**src/rtl/led_pulse_stretcher.sv**
```systemverilog
// LED pulse stretcher: turns single-cycle events into visible blinks,
// with queued events held in a saturating pending counter.
module led_pulse_stretcher #(
    parameter int ON_CYCLES  = 2500000,
    parameter int GAP_CYCLES = 2500000,
    parameter int PEND_W     = 3
) (
    input  logic              i_Clk,
    input  logic              i_Rst_L,
    input  logic              i_Event,
    output logic              o_LED,
    output logic              o_Busy,
    output logic [PEND_W-1:0] o_Pending,
    output logic              o_Overflow
);

    localparam int MAX_DUR = (ON_CYCLES > GAP_CYCLES) ? ON_CYCLES : GAP_CYCLES;
    localparam int CNT_W   = $clog2(MAX_DUR + 1);

    localparam logic [CNT_W-1:0]  ON_LOAD  = CNT_W'(ON_CYCLES - 1);
    localparam logic [CNT_W-1:0]  GAP_LOAD = CNT_W'(GAP_CYCLES - 1);
    localparam logic [CNT_W-1:0]  CNT_ONE  = CNT_W'(1);
    localparam logic [PEND_W-1:0] PEND_ONE = PEND_W'(1);
    localparam logic [PEND_W-1:0] MAX_PEND = '1;

    typedef enum logic [1:0] {
        S_IDLE,
        S_ON,
        S_GAP
    } state_t;

    state_t            r_state;
    state_t            w_state_nxt;
    logic [CNT_W-1:0]  r_cnt;
    logic [CNT_W-1:0]  w_cnt_nxt;
    logic [PEND_W-1:0] r_pend;
    logic [PEND_W-1:0] w_pend_nxt;
    logic              r_led;
    logic              r_ovf;
    logic              w_start;
    logic              w_cnt_done;
    logic              w_has_pend;
    logic              w_drop;
    logic              w_accept;

    assign w_cnt_done = (r_cnt == '0);
    assign w_has_pend = (r_pend != '0);

    always_comb begin
        w_state_nxt = r_state;
        w_cnt_nxt   = r_cnt;
        w_start     = 1'b0;
        unique case (r_state)
            S_IDLE: begin
                if (w_has_pend) begin
                    w_start     = 1'b1;
                    w_state_nxt = S_ON;
                    w_cnt_nxt   = ON_LOAD;
                end
            end
            S_ON: begin
                if (w_cnt_done) begin
                    w_state_nxt = S_GAP;
                    w_cnt_nxt   = GAP_LOAD;
                end else begin
                    w_cnt_nxt = r_cnt - CNT_ONE;
                end
            end
            S_GAP: begin
                if (!w_cnt_done) begin
                    w_cnt_nxt = r_cnt - CNT_ONE;
                end else if (w_has_pend) begin
                    // Back-to-back blink: skip IDLE to keep the period exact
                    w_start     = 1'b1;
                    w_state_nxt = S_ON;
                    w_cnt_nxt   = ON_LOAD;
                end else begin
                    w_state_nxt = S_IDLE;
                    w_cnt_nxt   = '0;
                end
            end
            default: begin
                w_state_nxt = S_IDLE;
                w_cnt_nxt   = '0;
            end
        endcase
    end

    // A full counter still accepts an event when a blink frees a slot
    assign w_drop   = i_Event && (r_pend == MAX_PEND) && !w_start;
    assign w_accept = i_Event && !w_drop;

    always_comb begin
        w_pend_nxt = r_pend;
        if (w_accept && !w_start) begin
            w_pend_nxt = r_pend + PEND_ONE;
        end else if (!w_accept && w_start) begin
            w_pend_nxt = r_pend - PEND_ONE;
        end
    end

    always_ff @(posedge i_Clk or negedge i_Rst_L) begin
        if (!i_Rst_L) begin
            r_state <= S_IDLE;
            r_cnt   <= '0;
            r_pend  <= '0;
            r_led   <= 1'b0;
            r_ovf   <= 1'b0;
        end else begin
            r_state <= w_state_nxt;
            r_cnt   <= w_cnt_nxt;
            r_pend  <= w_pend_nxt;
            r_led   <= (w_state_nxt == S_ON);
            if (w_drop) begin
                r_ovf <= 1'b1;
            end
        end
    end

    assign o_LED      = r_led;
    assign o_Busy     = (r_state != S_IDLE) || w_has_pend;
    assign o_Pending  = r_pend;
    assign o_Overflow = r_ovf;

endmodule

```
**config.mk**
```make
export PLATFORM = asap7
export DESIGN_NAME = led_pulse_stretcher
export DESIGN_NICKNAME = d
export VERILOG_FILES = /design/src/rtl/led_pulse_stretcher.sv
export SDC_FILE = /design/constraint.sdc
export NUM_CORES = 1
export LEC_CHECK = 0
export BUFFER_PORTS_ARGS = -buffer_cell BUFx2_ASAP7_75t_R
export CAP_MARGIN = 40
export CORE_ASPECT_RATIO = 1.25
export CORE_MARGIN = 2.5
export CORE_UTILIZATION = 60
export CORNER = TC
export CTS_CLUSTER_SIZE = 8
export DETAILED_ROUTE_END_ITERATION = 7
export PLACE_DENSITY = 0.84
export SLEW_MARGIN = 10
export SYNTH_ARGS = -nofsm -noshare
export SYNTH_HDL_FRONTEND = slang
export SYNTH_SLANG_ARGS = --single-unit
export TNS_END_PERCENT = 5
```
**constraint.sdc**
```tcl
# times in ps, capacitances in fF
create_clock -name i_Clk -period 340 [get_ports i_Clk]
set_clock_uncertainty 10 [all_clocks]
set_input_delay 17 -clock i_Clk [delete_from_list [all_inputs] [get_ports i_Clk]]
set_output_delay 17 -clock i_Clk [all_outputs]
set_load 5 [all_outputs]
```
==> flow_summary.toml, run 1 <==
[logic_synthesis]
ys_seq_area_frac = 0.388
ys_top_cells_by_count = "DFFASRHQNx1 (28), INVx1 (18), OA21x2 (16), AND2x2 (15), AND3x1 (15)"
synth_area_per_cell_um2 = 0.142
synth_cell_types = 32
synth_warnings = 1
synth_area_um2 = 27.3
synth_top_area_share = 0.388
synth.most_common_cell = "DFFASRHQNx1"
yosys_register_bits = 28
synth_async_sr_flop_share = 1.00
dominantRegCellSynth = "DFFASRHQNx1"
synth.top_cells.by_area = "DFFASRHQNx1 (39%), OA21x2 (6.0%), XNOR2x2 (5.9%), AND2x2 (4.8%), AND3x1 (4.8%)"
yosys.area.top_type = "DFFASRHQNx1"
netlist_instances = 192

[global_routing]
overflow = 0
grt_max_degree = 29
globalRouteTotalUtil = 0.0394
grt_pass1_vias = 1695
grt_pass1_wl_um = 760

[critical_path]
worstPathMaxFanout = 8
r2r_end = "r_cnt[3]"
reg2reg_slack_ps = 26
r2r.worst_path.cells = 5
reg2reg_from = "r_cnt[1]"
worstPathCellList = "AND3x1, AND2x2, INVx1, BUFx3, BUFx2"
worstSetupPathType = "register to output pin"
startpoint_type = "register"
critPathArrivalTime_ps = 293
critPathSlowestCell = "DFFASRHQNx1"
cp-end-kind = "output pin"
crit_required_ps = 313
cpPeakStageDelay_ps = 76

[final_layout]
nNetsFinal = 235
drive_above_1_share = 0.390
area_growth_pct = 11.8
n_antenna_cell = 0
nFillCells = 218

[clock_tree]
clk_latency_ps = 53
clockBufferDepth = 2
cts_tree = "done"
clock-root-buffer = "BUFx2"
clk_pin_slew_ps = 48
h-tree-depth = 1
cts_made_buffers = 3
cts_setup_buffers = 0
cts.sinks = 28

[detailed_routing]
drc = 0
m2_length_um = 170
drtPass1Iterations = 2
num_vias = 1851
m4_length_um = 30
dr_wl_m3_um = 229
routed_wl_um = 438
viasPerCell = 6.49
top_layer = "M5"
drt_first_iter_violations = 75
avgRoutedWirePerCell_um = 1.54
ant_nets = 0

[power_and_ir_drop]
ir_worst_vdd_v = 0.00134
power_uw = 167
leakage_nw = 27.1
p_per_area_nw_per_um2 = 5450

[status]
run_status = "completed"

[die]
die_w_um = 11.0
std_cell_rows = 27
io_pins = 9
die_area_um2 = 138
core-area_um2 = 43.7
die_h_um = 12.5
start_util = 0.625

[timing]
worstMarginPinSlew_ps = 127
min_period_ps = 320
setup_viol = 0
timing.final.hold_violations = 0
max_freq_ghz = 3.13
rsz0062_at_grt = "no"
setup_tns_ps = 0
max_slew_margin = 0.604
period_share = 0.940
slew_violations = 0

[worst_hold_path]
hold_class = "input port to async pin"

[place]
place_congestion = 0.501
hpwlAfterDp_um = 325
portBuffers = 8

[run]
drv_cap = 0
## layer usage
metal	vias to the layer above	global-route usage
M1	719	-
M2	1053	0.0902
M3	69	0.0811
M4	10	0.00836
M5	0	0.00946
M6	0	0
M7	-	0
## power by group
part           internal [mW]  leakage, nW  switching [mW]  total, mW
Sequential            0.0769         5.04         0.00285     0.0798
Clock                 0.0105        0.281          0.0296     0.0401
Combinational         0.0205         21.8          0.0262     0.0467
## repair_timing
action | in CTS | in global routing
resized for setup | 0 | 0
hold buffers | 3 | 0
endpoints found under the hold margin | 28 | 0
## worst max-delay path by stage
stage	startpoint	to	slack, ps	depth (start not counted)
floorplan	r_cnt[0]	r_cnt[7]	33	8
global placement	r_cnt[10]	r_cnt[3]	40	5
detailed placement	r_cnt[10]	r_cnt[18]	36	5
CTS	o_Pending[1]	o_Busy	22	5
global route	o_Pending[1]	o_Busy	12	5
finish	o_Pending[1]	o_Busy	20	5
## flip-flops by register name (all words and copies together) (netlist names)
register	cells
r_state	2
o_Pending	3
o_Overflow	1
r_cnt	22
## cell families after synthesis
family | synth area share
AO/OA/AOI/OAI | 0.225
XOR/XNOR | 0.0646
buffers and inverters | 0.0832
flip-flops | 0.388
other | 0.00160
AND/OR/NAND/NOR | 0.237
## placed cells by master, fill, tap and decap left out, types with 2 or more instances in the layout
cell         synthesis  layout
AND4x1               8       8
AND4x2               4       4
TIEHIx1              1      28
AND5x1               2       2
OA22x2               4       4
BUFx2                5      14
AND2x2              15      15
INVx1               18      18
NOR2x1               4       4
NAND2x1             13      13
AO21x1              12      12
XNOR2x2             10      10
AND3x1              15      15
AOI211x1             3       3
DFFASRHQNx1         28      28
OA21x2              16      16
BUFx3                0      10
AOI21x1              5       5
OA211x2              9       9
## metrics by stage
stage	instances	util	hold slack [ps]	setup WS (ps)	area [um^2]
after floorplan	219	-	-14.2	32.8	28.5
after global placement	278	0.688	30.2	39.5	30.0
after detailed placement	278	0.688	31.4	36.0	30.0
after CTS	285	0.699	11.2	21.6	30.6
after global routing	285	0.699	9.22	11.7	30.6
final	285	0.699	8.56	20.4	30.6
## critical path: cells and delay by family (launching register included)
family / cells / cell delay, ps
DFF: 1 / 76
and+or+nand+nor: 2 / 69
buffers and inverters: 3 / 91
## cell type report
cell class              count  area, um^2  area share
inverters                  18       0.787      0.0258
tie cells                  28        1.22      0.0401
repair buffers             21        1.68      0.0549
well taps                  54        1.57      0.0515
flip-flops and latches     28        10.6       0.347
clock inverters             1      0.0729     0.00239
multi-input cells         132        14.4       0.471
clock buffers               3       0.219     0.00716
Power figures use the tool's default switching activity.
==> inputs of run 2 (changes only) <==
--- a/config.mk
+++ b/config.mk
@@ -11,6 +11,7 @@
 export CORE_MARGIN = 2.5
 export CORE_UTILIZATION = 60
 export CORNER = TC
+export CTS_BUF_LIST = BUFx8_ASAP7_75t_R
 export CTS_CLUSTER_SIZE = 8
 export DETAILED_ROUTE_END_ITERATION = 7
 export PLACE_DENSITY = 0.84
==> flow_summary.toml, run 2 (synthesis results as in run 1) <==
[global_routing]
grt_pass1_vias = 1696
grt_pass1_wl_um = 762
overflow = 0
globalRouteTotalUtil = 0.0394
grt_max_degree = 29

[place]
dp.cells = 278
dpl_cell_area_um2 = 30.0
place_congestion = 0.501
dp_slack_ps = 36.0
hpwlAfterDp_um = 325
portBuffers = 8

[timing]
timing.final.hold_violations = 0
min_period_ps = 310
setup_viol = 0
setup_tns_ps = 0
max_slew_margin = 0.626
slew_violations = 0
hold_ws_ps = 6.74
period_share = 0.911
max_freq_ghz = 3.23
worstMarginPinSlew_ps = 120
timing.final.ws_setup_ps = 30.2
rsz0062_at_grt = "no"

[worst_hold_path]
hold_class = "input port to async pin"

[clock_tree]
clk_pin_slew_ps = 21
h-tree-depth = 1
clockBufferDepth = 2
clock-root-buffer = "BUFx8"
cts_tree = "done"
cts_setup_buffers = 0
clk_latency_ps = 48
cts_made_buffers = 3
cts.sinks = 28

[final_layout]
stdcell_area_um2 = 30.8
nNetsFinal = 234
final_util = 0.705
final_cell_mix = "DFFASRHQNx1 (28), TIEHIx1 (28), INVx1 (18)"
drive_above_1_share = 0.387
largest-register = "r_cnt"
nFillCells = 224
n_antenna_cell = 0
seq_area_um2 = 10.6
instances_no_fill = 284
largest_reg_flops = 22
multiInputGateArea_um2 = 14.4
area_growth_pct = 12.7

[detailed_routing]
top_layer = "M5"
routed_wl_um = 437
ant_nets = 0
drc = 0
dr_wl_m3_um = 226
drt_first_iter_violations = 71
drtPass1Iterations = 2
avgRoutedWirePerCell_um = 1.54
num_vias = 1840
m4_length_um = 30
viasPerCell = 6.48
m2_length_um = 170

[critical_path]
reg2reg_from = "r_cnt[10]"
cpPeakStageDelay_ps = 73
worstPathCellList = "AND4x2, AND4x1, OA211x2, OR2x2, OA211x2"
r2r.worst_path.cells = 5
r2r_end = "r_cnt[3]"
crit_end = "r_cnt[3]"
critPathArrivalTime_ps = 330
startpoint_type = "register"
startpoint = "r_cnt[10]"
worstPathMaxFanout = 14
worstSetupPathType = "register to register"
path_common_cell = "OA211x2"
crit_required_ps = 361
cp-end-kind = "register"
critPathSlowestCell = "DFFASRHQNx1"
reg2reg_slack_ps = 30

[status]
run_status = "completed"

[power_and_ir_drop]
p_per_area_nw_per_um2 = 6120
p_sw_frac = 0.313
pwr-share-clk = 0.326
comb_power_share = 0.247
power_uw = 189
ir_worst_vdd_v = 0.00175
seqPwrFrac = 0.428
leakage_nw = 27.6
internal-power_uw = 130
power.switching_uw = 59.0

[die]
die_w_um = 11.0
io_pins = 9
die_h_um = 12.5
core-area_um2 = 43.7
die_area_um2 = 138
std_cell_rows = 27
start_util = 0.625

[run]
drv_cap = 0
==> run 2: worst min path at each step <==
stage	endpoint	slack, ps	depth (start not counted)
6_report	r_cnt[7]	7	3
4_1_cts	r_cnt[5]	9	3
3_5_place_dp	r_cnt[7]	31	1
3_3_place_gp	r_cnt[7]	30	1
2_1_floorplan	o_Overflow	-14	0
5_1_grt	r_cnt[7]	10	3
==> run 2: timing repair <==
action / 4_1_cts / 5_1_grt
hold buffers: 2 / 0
resized for setup: 0 / 0
hold endpoints to repair: 28 / 0
==> run 2: routing by layer <==
layer,global-route usage,vias up
M7,0,-
M6,0,0
M5,0.00860,0
M4,0.00923,11
M3,0.0815,61
M2,0.0897,1051
M1,-,717
==> run 2: power groups by stage <==
stage                     combinational [mW]  clock [mW]  sequential [mW]
after floorplan                       0.0387           0           0.0807
after global placement                0.0461           0           0.0828
after detailed placement              0.0464           0           0.0828
after CTS                             0.0469      0.0635           0.0807
after global routing                  0.0495      0.0657           0.0809
final                                 0.0465      0.0614           0.0806
==> run 2: cell type report <==
| cell class | count | area share |
|---|---|---|
| clock inverters | 1 | 0.00237 |
| multi-input cells | 132 | 0.467 |
| repair buffers | 20 | 0.0521 |
| clock buffers | 3 | 0.0170 |
| well taps | 54 | 0.0511 |
| inverters | 18 | 0.0256 |
| flip-flops and latches | 28 | 0.345 |
| tie cells | 28 | 0.0398 |
==> run 2: critical path, delay by kind of cell, from the launching register on <==
kind	cells	cell delay, ps
AOI/OAI and AO/OA	2	81
DFF	1	73
and+or+nand+nor	3	128
==> inputs of run 3 (changes only) <==
==> constraint.sdc (replaced) <==
# times in ps, capacitances in fF
create_clock -name i_Clk -period 380 [get_ports i_Clk]
set_clock_uncertainty 10 [all_clocks]
set_input_delay 19 -clock i_Clk [delete_from_list [all_inputs] [get_ports i_Clk]]
set_output_delay 19 -clock i_Clk [all_outputs]
set_load 5 [all_outputs]
==> flow_summary.toml, run 3 (synthesis results as in run 1) <==
[detailed_routing]
dr_wl_m3_um = 252
drt_first_iter_violations = 41
avgRoutedWirePerCell_um = 1.64
top_layer = "M5"
drtPass1Iterations = 4
ant_nets = 0
num_vias = 1826
drc = 0
m2_length_um = 166
m4_length_um = 35
viasPerCell = 6.50
routed_wl_um = 462

[die]
start_util = 0.625
die_w_um = 11.0
io_pins = 9
core-area_um2 = 43.7
die_h_um = 12.5
std_cell_rows = 27
die_area_um2 = 138

[clock_tree]
clockBufferDepth = 2
cts.sinks = 28
cts_tree = "done"
clock-root-buffer = "BUFx8"
clk_pin_slew_ps = 19
h-tree-depth = 1
cts_made_buffers = 3
clk_latency_ps = 47

[final_layout]
drive_above_1_share = 0.379
largest_reg_flops = 22
instances_no_fill = 281
final_cell_mix = "DFFASRHQNx1 (28), TIEHIx1 (28), INVx1 (18)"
nNetsFinal = 231
largest-register = "r_cnt"
area_growth_pct = 11.7
stdcell_area_um2 = 30.5
n_antenna_cell = 0
final_util = 0.699

[power_and_ir_drop]
p_per_area_nw_per_um2 = 5570
power_uw = 170
internal-power_uw = 116
leakage_nw = 27.0
pwr-share-clk = 0.330
p_sw_frac = 0.318
comb_power_share = 0.251
ir_worst_vdd_v = 0.00183
seqPwrFrac = 0.419
power.switching_uw = 54.2

[global_routing]
globalRouteTotalUtil = 0.0407
grt_max_degree = 29
grt_pass1_wl_um = 763
grt_pass1_vias = 1723
overflow = 0

[place]
hpwlAfterDp_um = 335
dp.cells = 275
dpl_cell_area_um2 = 29.8
place_congestion = 0.510
dp_slack_ps = 41.1
portBuffers = 8

[critical_path]
critPathArrivalTime_ps = 363
worstPathMaxFanout = 14
startpoint_type = "register"
crit_required_ps = 400
cp-end-kind = "register"
worstSetupPathType = "register to register"

[timing]
setup_viol = 0
max_freq_ghz = 2.92
timing.final.hold_violations = 0
max_slew_margin = 0.621
slew_violations = 0
setup_tns_ps = 0
timing.final.ws_setup_ps = 37.1
worstMarginPinSlew_ps = 121
min_period_ps = 343
period_share = 0.902
hold_ws_ps = 10.4
rsz0062_at_grt = "no"

[run]
drv_cap = 0

[worst_hold_path]
hold_class = "input port to async pin"

[status]
run_status = "completed"
-- run 3: cell types whose count changed in the layout (fill, tap and decap cells not counted) --
| cell | change |
|---|---|
| BUFx3 | -3 |
-- run 3: power groups by stage --
stage               logic, mW  clock network [mW]  registers (mW)
detailed placement     0.0426                   0          0.0732
global placement       0.0421                   0          0.0732
CTS                    0.0430              0.0564          0.0714
finish                 0.0427              0.0562          0.0713
floorplan              0.0347                   0          0.0722
global route           0.0450              0.0593          0.0715
-- run 3: final timing paths --
| path | start | endpoint | slack (ps) | depth (start not counted) |
|---|---|---|---|---|
| setup / recovery | r_cnt[3] | r_cnt[18] | 37 | 5 |
| min in group i_Clk | i_Event | o_Pending[0] | 30 | 6 |
| setup reg to reg | r_cnt[3] | r_cnt[18] | 37 | 5 |
| hold / removal | i_Rst_L | r_cnt[7] | 10 | 3 |
| hold reg to reg | o_Overflow | o_Overflow | 45 | 1 |
| max in group asynchronous | i_Rst_L | r_cnt[19] | 323 | 3 |
-- run 3: critical path, stage by stage (launching register included) --
cell and delay, ps:
DFFASRHQNx1 78, AND5x2 56, AND4x1 59, OA211x2 60, OR2x2 33, OA211x2 28
-- run 3: per-layer routing --
layer / vias to the layer above / GRT usage
M3: 82 / 0.0901
M6: 0 / 0
M7: - / 0
M2: 1022 / 0.0854
M5: 0 / 0.00946
M4: 11 / 0.00952
M1: 711 / -
-- run 3: layout make-up --
| cell class | count | area [um^2] |
|---|---|---|
| inverter | 18 | 0.787 |
| tie | 28 | 1.22 |
| clock inverter | 1 | 0.0729 |
| multi-input combinational | 132 | 14.4 |
| clock buffer | 3 | 0.525 |
| timing repair buffer | 17 | 1.34 |
| sequential | 28 | 10.6 |
| fill | 238 | 13.2 |
| tap | 54 | 1.57 |
-- run 3: repair_timing --
| action | in CTS | in global routing |
|---|---|---|
| setup buffers | 0 | 0 |
| endpoints found under the setup margin | 0 | 0 |
| hold endpoints to repair | 28 | 0 |
| hold buffers | 2 | 0 |
| resized for setup | 0 | 0 |
